===== config.mk =====
export PLATFORM = asap7
export DESIGN_NAME = wd_service_master_flat
export DESIGN_NICKNAME = d
export VERILOG_FILES = /design/src/rtl/wd_service_master_pkg.sv /design/src/rtl/wd_service_master_if.sv /design/src/rtl/wd_service_master_svc_timer.sv /design/src/rtl/wd_service_master.sv /design/src/flat_wrapper.sv
export SDC_FILE = /design/constraint.sdc
export NUM_CORES = 1
export LEC_CHECK = 0
export BUFFER_PORTS_ARGS = -buffer_cell BUFx2_ASAP7_75t_R
export CAP_MARGIN = 0
export CORE_MARGIN = 1.5
export CORE_UTILIZATION = 45
export CORNER = TC
export CTS_CLUSTER_SIZE = 30
export DETAILED_ROUTE_END_ITERATION = 10
export PLACE_DENSITY_LB_ADDON = 0.05
export SLEW_MARGIN = 10
export SYNTH_ARGS = -nofsm -noshare
export SYNTH_HDL_FRONTEND = slang
export SYNTH_SLANG_ARGS = --single-unit

===== constraint.sdc =====
# times in ps, capacitances in fF
create_clock -name CLK -period 490 [get_ports CLK]
set_clock_uncertainty 15 [all_clocks]
set_input_delay 49 -clock CLK [delete_from_list [all_inputs] [get_ports CLK]]
set_output_delay 49 -clock CLK [all_outputs]
set_load 1 [all_outputs]

===== src/rtl/wd_service_master_pkg.sv =====
// wd_service_master_pkg: shared watchdog FSM encoding, bus defaults and period helper.
package wd_service_master_pkg;
    typedef enum logic [3:0] {
        IDLE, UNLK_CFG, WR_CFG, UNLK_INIT, WR_INIT, WAIT, UNLK_SVC, WR_SVC, RSTWAIT
    } state_t;
    localparam logic [7:0] WD_KEY       = 8'h5A;
    localparam logic [1:0] WD_ADDR_CFG  = 2'b00;
    localparam logic [1:0] WD_ADDR_SVC  = 2'b01;
    localparam logic [1:0] WD_ADDR_INIT = 2'b11;
    localparam logic [7:0] WD_SVC_DATA  = 8'h01;
    function automatic logic [15:0] eff_period(input logic [15:0] p);
        return (p == 16'd0) ? 16'd1 : p;
    endfunction
endpackage


===== src/rtl/wd_service_master_if.sv =====
// wd_service_master_if: control inputs and watchdog bus/status outputs of the service master.
interface wd_service_master_if;
    logic       START;
    logic       HALT;
    logic [7:0] CFG_DATA;
    logic [15:0] SVC_PERIOD;
    logic       RSTOUT;
    logic [1:0] ABUS;
    logic [7:0] DBUS;
    logic       BUSY;
    logic       FAULT;
    logic [7:0] SVC_CNT;
    modport master (
        input  START, HALT, CFG_DATA, SVC_PERIOD, RSTOUT,
        output ABUS, DBUS, BUSY, FAULT, SVC_CNT
    );
    modport slave (
        output START, HALT, CFG_DATA, SVC_PERIOD, RSTOUT,
        input  ABUS, DBUS, BUSY, FAULT, SVC_CNT
    );
endinterface


===== src/rtl/wd_service_master_svc_timer.sv =====
// svc_timer: service period counter; clears, counts while enabled, holds at expiry under hold.
module svc_timer
    import wd_service_master_pkg::*;
(
    input  logic        clk,
    input  logic        rst,
    input  logic        clr,
    input  logic        en,
    input  logic        hold,
    input  logic [15:0] period,
    output logic        expired
);
    logic [15:0] cnt_q, cnt_d;
    always_comb begin
        expired = cnt_q == eff_period(period) - 16'd1;
        cnt_d = clr ? 16'd0 : (en && !(hold && expired)) ? cnt_q + 16'd1 : cnt_q;
    end
    always_ff @(posedge clk) begin
        if (rst) cnt_q <= 16'd0;
        else cnt_q <= cnt_d;
    end
endmodule


===== src/rtl/wd_service_master.sv =====
// wd_service_master: configures a watchdog with keyed two-phase writes, then services it periodically.
module wd_service_master
    import wd_service_master_pkg::*;
#(
    parameter logic [7:0] KEY       = WD_KEY,
    parameter logic [1:0] ADDR_CFG  = WD_ADDR_CFG,
    parameter logic [1:0] ADDR_SVC  = WD_ADDR_SVC,
    parameter logic [1:0] ADDR_INIT = WD_ADDR_INIT,
    parameter logic [7:0] SVC_DATA  = WD_SVC_DATA
) (
    input logic CLK,
    input logic RST,
    wd_service_master_if.master wd
);
    state_t state_q, state_d;
    logic [1:0] abus_q, abus_d;
    logic [7:0] dbus_q, dbus_d, cfg_q, cfg_d, cnt_q, cnt_d;
    logic [15:0] per_q, per_d;
    logic fault_q, fault_d, abort, accept, expired;
    svc_timer u_timer (
        .clk(CLK), .rst(RST),
        .clr(state_q == WR_INIT || state_q == WR_SVC),
        .en(state_q == WAIT), .hold(wd.HALT),
        .period(per_q), .expired(expired)
    );
    // bus is decoded from the current state, so it trails the state by one cycle
    always_comb begin
        abort = (state_q != IDLE) && wd.RSTOUT;
        accept = (state_q == IDLE) && wd.START;
        state_d = state_q;
        abus_d = 2'b00;
        dbus_d = 8'h00;
        case (state_q)
            IDLE:      state_d = wd.START ? UNLK_CFG : IDLE;
            UNLK_CFG:  begin state_d = WR_CFG; dbus_d = KEY; end
            WR_CFG:    begin state_d = UNLK_INIT; abus_d = ADDR_CFG; dbus_d = cfg_q; end
            UNLK_INIT: begin state_d = WR_INIT; dbus_d = KEY; end
            WR_INIT:   begin state_d = WAIT; abus_d = ADDR_INIT; dbus_d = SVC_DATA; end
            WAIT:      state_d = (expired && !wd.HALT) ? UNLK_SVC : WAIT;
            UNLK_SVC:  begin state_d = WR_SVC; dbus_d = KEY; end
            WR_SVC:    begin state_d = WAIT; abus_d = ADDR_SVC; dbus_d = SVC_DATA; end
            default:   state_d = IDLE;
        endcase
        // a watchdog reset request kills any pending phase, so no orphan DATA follows a KEY
        if (abort) begin
            state_d = RSTWAIT;
            abus_d = 2'b00;
            dbus_d = 8'h00;
        end
        fault_d = abort || (fault_q && !accept);
        cfg_d = accept ? wd.CFG_DATA : cfg_q;
        per_d = accept ? wd.SVC_PERIOD : per_q;
        cnt_d = (state_q == WR_SVC && !abort) ? cnt_q + 8'd1 : cnt_q;
    end
    always_ff @(posedge CLK) begin
        if (RST) begin
            state_q <= IDLE;
            abus_q <= 2'b00;
            dbus_q <= 8'h00;
            fault_q <= 1'b0;
            cnt_q <= 8'h00;
            cfg_q <= 8'h00;
            per_q <= 16'd0;
        end else begin
            state_q <= state_d;
            abus_q <= abus_d;
            dbus_q <= dbus_d;
            fault_q <= fault_d;
            cnt_q <= cnt_d;
            cfg_q <= cfg_d;
            per_q <= per_d;
        end
    end
    assign wd.ABUS = abus_q;
    assign wd.DBUS = dbus_q;
    assign wd.BUSY = state_q != IDLE;
    assign wd.FAULT = fault_q;
    assign wd.SVC_CNT = cnt_q;
endmodule


===== src/flat_wrapper.sv =====
// flat-port wrapper written by rule: the top's interface ports become plain ports
module wd_service_master_flat import wd_service_master_pkg::*;
#(
    parameter logic [7:0] KEY       = WD_KEY,
    parameter logic [1:0] ADDR_CFG  = WD_ADDR_CFG,
    parameter logic [1:0] ADDR_SVC  = WD_ADDR_SVC,
    parameter logic [1:0] ADDR_INIT = WD_ADDR_INIT,
    parameter logic [7:0] SVC_DATA  = WD_SVC_DATA
)
  (CLK, RST, wd_START, wd_HALT, wd_CFG_DATA, wd_SVC_PERIOD, wd_RSTOUT, wd_ABUS, wd_DBUS, wd_BUSY, wd_FAULT, wd_SVC_CNT);
  wd_service_master_if wd_i ();
  input logic CLK;
  input logic RST;
  input wire logic [$bits(wd_i.START)-1:0] wd_START;
  input wire logic [$bits(wd_i.HALT)-1:0] wd_HALT;
  input wire logic [$bits(wd_i.CFG_DATA)-1:0] wd_CFG_DATA;
  input wire logic [$bits(wd_i.SVC_PERIOD)-1:0] wd_SVC_PERIOD;
  input wire logic [$bits(wd_i.RSTOUT)-1:0] wd_RSTOUT;
  output wire logic [$bits(wd_i.ABUS)-1:0] wd_ABUS;
  output wire logic [$bits(wd_i.DBUS)-1:0] wd_DBUS;
  output wire logic [$bits(wd_i.BUSY)-1:0] wd_BUSY;
  output wire logic [$bits(wd_i.FAULT)-1:0] wd_FAULT;
  output wire logic [$bits(wd_i.SVC_CNT)-1:0] wd_SVC_CNT;
  assign wd_i.START = wd_START;
  assign wd_i.HALT = wd_HALT;
  assign wd_i.CFG_DATA = wd_CFG_DATA;
  assign wd_i.SVC_PERIOD = wd_SVC_PERIOD;
  assign wd_i.RSTOUT = wd_RSTOUT;
  assign wd_ABUS = wd_i.ABUS;
  assign wd_DBUS = wd_i.DBUS;
  assign wd_BUSY = wd_i.BUSY;
  assign wd_FAULT = wd_i.FAULT;
  assign wd_SVC_CNT = wd_i.SVC_CNT;
  wd_service_master #(.KEY(KEY), .ADDR_CFG(ADDR_CFG), .ADDR_SVC(ADDR_SVC), .ADDR_INIT(ADDR_INIT), .SVC_DATA(SVC_DATA)) u_core (.CLK(CLK), .RST(RST), .wd(wd_i));
endmodule

==> results of run 1 <==
metrics by stage:
step	instance area (um2)	std cells	hold WS (ps)
floorplan	50.18	394	28.71
global route	58.57	556	3.311
finish	58.57	556	11.50
detailed placement	54.72	511	40.86
CTS	58.57	556	8.476
global placement	54.72	511	40.82
cells in the final DEF, fill, tap and decap left out, types with 16 or more instances in the layout:
cell type  count
AND3x1        24
AO21x1        27
BUFx2         86
DFFHQNx1      63
INVx1         54
NAND2x1       44
NOR2x1        16
OA211x2       29
where the power goes:
| group | switching, mW | internal [mW] | leakage [nW] |
|---|---|---|---|
| logic | 0.0722 | 0.0727 | 34.7 |
| registers | 0.0131 | 0.171 | 14.0 |
| clock network | 0.0614 | 0.0523 | 2.15 |
layout make-up:
type / instances / area, um2
Sequential cell: 63 / 18.37
Inverter: 54 / 2.362
Clock inverter: 5 / 0.4374
Tap cell: 76 / 2.216
Timing Repair Buffer: 89 / 6.663
Multi-Input combinational cell: 258 / 27.22
Fill cell: 608 / 49.47
Clock buffer: 11 / 1.298
sequential cells by signal, summed over array words and instances, names as in the netlist:
name                  count
u_core.per_q             16
u_core.u_timer.cnt_q     16
u_core.cfg_q              8
u_core.wd.DBUS            8
u_core.wd.SVC_CNT         8
u_core.state_q            4
u_core.wd.ABUS            2
u_core.wd.FAULT           1
cell families after synthesis:
group,Yosys count,share of synthesized area
compound gates,83,0.1807
xor+xnor,19,0.06101
buf+inv,73,0.09152
flops,63,0.3661
simple gates,156,0.3007
routing by layer:
| metal | share of wire | global-route usage | vias to the layer above |
|---|---|---|---|
| M6 | 0 | 0 | 0 |
| M7 | 0 | 0 | - |
| M5 | 0.054 | 0.02637 | 0 |
| M2 | 0.41 | 0.1447 | 1956 |
| M4 | 0.064 | 0.02437 | 42 |
| M3 | 0.47 | 0.1309 | 132 |
| M1 | - | - | 1508 |
worst max path at each step:
| stage | depth (start not counted) | startpoint | to | slack, ps |
|---|---|---|---|---|
| after detailed placement | 8 | u_core.per_q[10] | u_core.u_timer.cnt_q[11] | 36 |
| after CTS | 8 | u_core.per_q[10] | u_core.u_timer.cnt_q[9] | 33 |
| after global routing | 8 | u_core.per_q[10] | u_core.u_timer.cnt_q[11] | 20 |
| after global placement | 8 | u_core.per_q[10] | u_core.u_timer.cnt_q[0] | 40 |
| after floorplan | 11 | u_core.per_q[6] | u_core.u_timer.cnt_q[11] | 73 |
| final | 8 | u_core.per_q[9] | u_core.u_timer.cnt_q[11] | 31 |
critical path: stages (launching register included):
cell	delay, ps
DFFHQNx1	72
AND4x1	68
AO31x2	47
OR3x1	24
XNOR2x2	36
OR5x1	46
OA21x2	67
NAND2x2	33
AND3x2	32
==> impl_metrics.tcl, run 1 <==
set metrics [dict create \
    status "complete, no violations" \
    worst_r2r_endpoint "u_core.u_timer.cnt_q[11]" \
    postRouteWirelength_um 974 \
    finalPower_mw 0.4431 \
    num_io_pins 49 \
    synth_area_per_cell_um2 0.1274 \
    area_delta_synth_final_pct 16.71 \
    start_kind "register" \
    arrival_ps 495 \
    antenna_left 0 \
    ys.flop_type "DFFHQNx1" \
    core_area_um2 108.0 \
    synthArstFlopShare 0 \
    clockBufferDepth 2 \
    drtIter0Drc 87 \
    dr.pass1.iters 4 \
    postLayoutCoreUtil 0.5421 \
    wl_m2_um 396 \
    worstPathRequired_ps 526 \
    htreeDepth 3 \
    synth-warning-count 1 \
    final-setup-viol-count 0 \
    layout.nets 504 \
    insertion_delay_ps 65 \
    wire_per_inst_um 1.752 \
    critPathKind "reg -> reg" \
    synth_top_area_frac 0.3661 \
    worstHoldStart "wd_CFG_DATA[3]" \
    rsz0062_at_grt "no" \
    ir_worst_vdd_v 0.003464 \
    synth_common_cells "DFFHQNx1 (63), INVx1 (54), NAND2x1 (44), OA211x2 (29), AO21x1 (27)" \
    dieArea_um2 183.9 \
    ys_top_cells_by_area "DFFHQNx1 (37%), NAND2x1 (7.7%), OA211x2 (6.7%), AO21x1 (4.7%), INVx1 (4.7%)" \
    cts-resized-gates 0 \
    drc 0 \
    fmax_mhz 2179 \
    root_buffer "BUFx2" \
    maxSlewViolCount 0 \
    setup-tns-final_ps 0 \
    final.period_utilization 0.9365 \
    cp_max_fo 27 \
    grt_pass1_vias 3508 \
    dr_wl_m4_um 62 \
    syn_area_um2 50.18 \
    cts_sinks 63 \
    synthMostInstantiatedCell "DFFHQNx1" \
    synth_top_cell_by_area "DFFHQNx1" \
    ys_seq_area_frac 0.3661 \
    reg2reg_from "u_core.per_q[9]" \
    r2r_setup_slack_ps 31 \
    start_util 0.4645 \
    max-slew-margin-rel 0.5851 \
    hold_buffers 29 \
    cts_setup_buffers 0 \
    cts_buffers 9 \
    tritoncts "built" \
    p_per_area_nw_per_um2 7565 \
    grtUsageTotal 0.06673 \
    period_needed_ps 458.9 \
    endpoint_kind "register" \
    grt_max_degree 44 \
    die_h_um 13.56 \
    hold_path.class "in -> reg" \
    dpl.hpwl_um 736.7 \
    layout-drive-gt1-share 0.4000 \
    syn_nets 423 \
    grt_overflow 0 \
    synth-seq-cells 63 \
    wl_m3_um 462 \
    hold_viol_final 0 \
    port_buffers 48 \
    maxCapViolCount 0 \
    synth_cells 394 \
    via_count 3638 \
    rows 38 \
    vias_per_cell 6.543 \
    tightest_slew_ps 132.8 \
    reg2reg_depth 8 \
    dp_slack_ps 35.94 \
    antenna_cells 0 \
    power_leakage_nw 50.79 \
    routabilityCongestion 0.5396 \
    grt_pass1_wl_um 1588 \
    fin_ws_ps 31.12 \
    worstHoldPathCells 3 \
    die_w_um 13.56 \
    path_clk_slew_ps 38 \
    whs_endpoint "u_core.cfg_q[3]" \
    ys_types 35 \
]
Power figures use the tool's default switching activity.
==> run 2, diff against run 1 <==
- CTS_BUF_LIST: unset -> BUFx8_ASAP7_75t_R
==> run 2 against run 1 <==
  * Core utilization shrank 1.5 points
  * Fmax is 1.0% higher
  * Register-to-register slack better by 5 ps
  * Setup slack improved by 4.7 ps
  * Cell area fell by 2.8%
  * Wire length shrank 1.0%
  * Hold slack got worse by 9.1 ps
  * Power is 3.9% higher
  * Via count shrank 3.8%
  * Largest cell class unchanged
  * Highest routed layer unchanged
==> impl_metrics.tcl, run 2 (synthesis gave the netlist of run 1 again) <==
set metrics [dict create \
    multi_input_area_um2 27.22 \
    worst-path-stages 8 \
    tightest_slew_ps 131.7 \
    dpl.hpwl_um 736.7 \
    antenna_left 0 \
    start_util 0.4645 \
    startpoint "u_core.per_q[9]" \
    worst-path-buf-inv 0 \
    die_w_um 13.56 \
    fmax_mhz 2202 \
    layout.nets 476 \
    cts_buffers 9 \
    worstPathRequired_ps 522 \
    root_buffer "BUFx8" \
    setup-tns-final_ps 0 \
    rsz0062_at_grt "no" \
    endpoint_kind "register" \
    dr.pass1.iters 4 \
    maxCapViolCount 0 \
    grt_pass1_wl_um 1554 \
    via_count 3498 \
    dieArea_um2 183.9 \
    wl_m2_um 401 \
    grt_overflow 0 \
    final_cell_mix "DFFHQNx1 (63), INVx1 (54), BUFx2 (49)" \
    period_needed_ps 454.1 \
    wire_per_inst_um 1.826 \
    grt_max_degree 44 \
    p_per_area_nw_per_um2 8083 \
    r2r_setup_slack_ps 36 \
    fillCellCount 607 \
    drtIter0Drc 65 \
    critPathKind "reg -> reg" \
    postRouteWirelength_um 964 \
    critPathSlowestCell "AND4x1" \
    routabilityCongestion 0.5396 \
    seq_area_um2 18.37 \
    maxSlewViolCount 0 \
    core_area_um2 108.0 \
    reg2reg_depth 8 \
    critPathTopFamily "compound AO/OA/AOI/OAI gates" \
    cp_max_fo 27 \
    final-setup-viol-count 0 \
    max_stage_delay_ps 68 \
    clockBufferDepth 2 \
    path_clk_slew_ps 15 \
    final.period_utilization 0.9268 \
    layout.cells.non_filler 528 \
    arrival_ps 486 \
    reg2reg_from "u_core.per_q[9]" \
    wl_m3_um 446 \
    hold_viol_final 0 \
    antenna_cells 0 \
    num_io_pins 49 \
    grt_pass1_vias 3299 \
    hold_path.class "in -> reg" \
    area_delta_synth_final_pct 13.48 \
    ir_worst_vdd_v 0.004208 \
    power_leakage_nw 49.50 \
    status "complete, no violations" \
    rows 38 \
    dr_wl_m4_um 60 \
    worst_r2r_endpoint "u_core.u_timer.cnt_q[8]" \
    port_buffers 48 \
    critPathCapture "u_core.u_timer.cnt_q[8]" \
    dpl.cell_count 511 \
    cts_setup_buffers 0 \
    tritoncts "built" \
    insertion_delay_ps 54 \
    path_cells "AND4x1 -> AO31x2 -> OR3x1 -> XNOR2x2 -> OR5x1 -> OA21x2 -> AO21x1 -> OA211x2" \
    cts_sinks 63 \
    vias_per_cell 6.625 \
    htreeDepth 3 \
    die_h_um 13.56 \
    max-slew-margin-rel 0.5885 \
    largestRegisters "u_core.per_q x16, u_core.u_timer.cnt_q x16" \
    drc 0 \
    start_kind "register" \
    final_common_cell "DFFHQNx1" \
    grtUsageTotal 0.06524 \
    layout-drive-gt1-share 0.3628 \
]
==> run 2: metal layers <==
| layer | up-vias | GRT usage | share of wire |
|---|---|---|---|
| M3 | 123 | 0.1252 | 0.46 |
| M7 | - | 0 | 0 |
| M5 | 0 | 0.02392 | 0.057 |
| M4 | 39 | 0.02459 | 0.062 |
| M2 | 1883 | 0.1456 | 0.42 |
| M1 | 1453 | - | - |
| M6 | 0 | 0 | 0 |
==> run 2: area by class of cell <==
type / instances / share of cell area
Inverter: 54 / 0.04147
Timing Repair Buffer: 61 / 0.08116
Clock inverter: 7 / 0.01024
Multi-Input combinational cell: 258 / 0.4780
Clock buffer: 9 / 0.02765
Tap cell: 76 / 0.03891
Sequential cell: 63 / 0.3226
==> run 2: stage by stage <==
stage | total power [mW] | hold slack [ps] | util | instance area (um2) | setup slack [ps]
2_1_floorplan | 0.3151 | 28.71 | - | 50.18 | 73.27
6_report | 0.4603 | 2.443 | 0.5271 | 56.95 | 35.86
5_1_grt | 0.4760 | 0.2871 | 0.5271 | 56.95 | 25.33
3_3_place_gp | 0.3315 | 40.82 | 0.5065 | 54.72 | 39.73
4_1_cts | 0.4627 | 1.511 | 0.5271 | 56.95 | 37.03
3_5_place_dp | 0.3319 | 40.86 | 0.5065 | 54.72 | 35.94
==> run 2: what timing repair did <==
item                       in CTS  in global routing
hold buffers                    1                  0
hold endpoints to repair        1                  0
gates resized for setup         0                  0
setup endpoints to repair       0                  0
==> run 2: how the worst min path moves through the flow <==
stage                                from                 to  slack (ps)  depth (start not counted)
after detailed placement  u_core.cfg_q[4]  u_core.wd.DBUS[4]          41                          1
after global routing            wd_RSTOUT  u_core.state_q[3]         0.3                          2
after floorplan                       RST    u_core.wd.FAULT          29                          1
after CTS                       wd_RSTOUT  u_core.state_q[3]           2                          2
after global placement    u_core.cfg_q[3]  u_core.wd.DBUS[3]          41                          1
final                           wd_RSTOUT  u_core.state_q[3]           2                          2
==> run 2: power breakdown <==
| group | switching, mW | total, mW | internal [mW] | leakage (nW) |
|---|---|---|---|---|
| logic | 0.0712 | 0.141 | 0.0696 | 32.7 |
| registers | 0.0131 | 0.187 | 0.173 | 14.0 |
| clock network | 0.0640 | 0.133 | 0.0688 | 2.81 |
==> run 3, diff against run 2 <==
- PLACE_DENSITY_LB_ADDON: 0.05 -> 0.12
==> run 3 against run 2 <==
  * First-iteration DRC count up 68%
  * Global-route usage decreased by 0.12 points
  * Critical path depth grew 1
  * Die area did not move
  * Highest routed layer unchanged
  * Largest cell class unchanged
  * Critical endpoint is now u_core.u_timer.cnt_q[11]
  * Critical path type unchanged
  * Hold slack lost 0.13 ps
  * Clock-buffer cell count up 1
  * Wire length down 0.62%
  * Register-to-register slack improved by 2 ps
  * Non-clock buffer count rose by 5
==> impl_metrics.tcl, run 3 (synthesis gave the netlist of run 1 again) <==
set metrics [dict create \
    layout.nets 481 \
    wire_per_inst_um 1.797 \
    drtIter0Drc 109 \
    p_per_area_nw_per_um2 8115 \
    finalInstanceArea_um2 57.71 \
    rsz0062_at_grt "no" \
    layout-drive-gt1-share 0.3698 \
    insertion_delay_ps 53 \
    dieArea_um2 183.9 \
    final-setup-viol-count 0 \
    wl_m3_um 451 \
    wl_m2_um 391 \
    dr.pass1.iters 4 \
    finalPower_mw 0.4683 \
    setup-tns-final_ps 0 \
    critPathTopFamily "simple AND/OR/NAND/NOR gates" \
    critPathSlowestCell "DFFHQNx1" \
    path_clk_slew_ps 16 \
    largestRegisters "u_core.per_q x16, u_core.u_timer.cnt_q x16" \
    via_count 3525 \
    grt_max_degree 44 \
    port_buffers 48 \
    area_delta_synth_final_pct 14.99 \
    cts_sinks 63 \
    num_io_pins 49 \
    start_kind "register" \
    core_area_um2 108.0 \
    maxSlewViolCount 0 \
    routed.top_layer "M5" \
    worstPathRequired_ps 523 \
    start_util 0.4645 \
    endpoint_kind "register" \
    grtUsageTotal 0.06408 \
    htreeDepth 3 \
    grt_overflow 0 \
    layout.cells.non_filler 533 \
    grt_pass1_vias 3328 \
    dpl.cell_count 516 \
    die_w_um 13.56 \
    final.period_utilization 0.9225 \
    cts_buffers 9 \
    hold_path.class "in -> reg" \
    critPathKind "reg -> reg" \
    dp_slack_ps 37.37 \
    dr_wl_m4_um 61 \
    path_cells "AND5x2 -> OR5x1 -> OA211x2 -> OR4x1 -> OR5x1 -> OA21x2 -> BUFx3 -> AO21x1 -> AND3x2" \
    path_common_cell "OR5x1" \
    postRouteWirelength_um 958 \
    ir_worst_vdd_v 0.003573 \
    routabilityCongestion 0.5591 \
    power_leakage_nw 50.52 \
    die_h_um 13.56 \
    final_common_cell "DFFHQNx1" \
    max_stage_delay_ps 73 \
    place_area_um2 55.16 \
    antenna_left 0 \
    dpl.hpwl_um 735.6 \
    status "complete, no violations" \
    rows 38 \
    tritoncts "built" \
    cts_setup_buffers 0 \
    root_buffer "BUFx8" \
    max-slew-margin-rel 0.5823 \
    fin_ws_ps 37.99 \
    antenna_cells 0 \
    cts-resized-gates 0 \
    fmax_mhz 2212 \
    vias_per_cell 6.614 \
    final_cell_mix "DFFHQNx1 (63), INVx1 (54), BUFx2 (49)" \
    worst-path-buf-inv 1 \
    drc 0 \
    maxCapViolCount 0 \
    hold_viol_final 0 \
    grt_pass1_wl_um 1548 \
    fillCellCount 599 \
    tightest_slew_ps 133.7 \
    cp_max_fo 27 \
    clockBufferDepth 2 \
    hold_buffers 1 \
    period_needed_ps 452.0 \
    arrival_ps 485 \
]
## run 3: cell count changes in the layout (fill, tap and decap cells not counted), sizes merged
cell / change
BUF: +6
CKINVDC: +1
INV: -2
## run 3: cell type report
type | count | area, um2 | area share
multi-input cells | 258 | 27.22 | 0.4717
flip-flops and latches | 63 | 18.37 | 0.3183
repair buffers | 66 | 5.059 | 0.08767
inverters | 54 | 2.362 | 0.04093
well taps | 76 | 2.216 | 0.03840
clock buffers | 10 | 1.750 | 0.03032
clock inverters | 6 | 0.7290 | 0.01263
## run 3: power breakdown
part           total, mW  internal (mW)  switching, mW  leakage (nW)
Sequential         0.186          0.173         0.0127          14.0
Combinational      0.144         0.0711         0.0726          33.5
Clock              0.138         0.0751         0.0634          2.99
## run 3: final timing paths
path / start / endpoint / slack [ps] / depth (start not counted)
min reg2reg: u_core.cfg_q[6] / u_core.wd.DBUS[6] / 40 / 1
max: u_core.per_q[13] / u_core.u_timer.cnt_q[11] / 38 / 9
min: wd_RSTOUT / u_core.state_q[3] / 2 / 2
max reg2reg: u_core.per_q[13] / u_core.u_timer.cnt_q[11] / 38 / 9
## run 3: through the flow
step                hold slack (ps)  utilization
floorplan                     28.71            -
global placement              40.67       0.5105
detailed placement            40.40       0.5105
CTS                           1.075       0.5341
global route                  1.072       0.5341
finish                        2.314       0.5341
## run 3: layer usage
| layer | vias to the layer above | GRT usage |
|---|---|---|
| M1 | 1463 | - |
| M2 | 1874 | 0.1415 |
| M3 | 144 | 0.1239 |
| M4 | 44 | 0.02480 |
| M5 | 0 | 0.02325 |
| M6 | 0 | 0 |
| M7 | - | 0 |
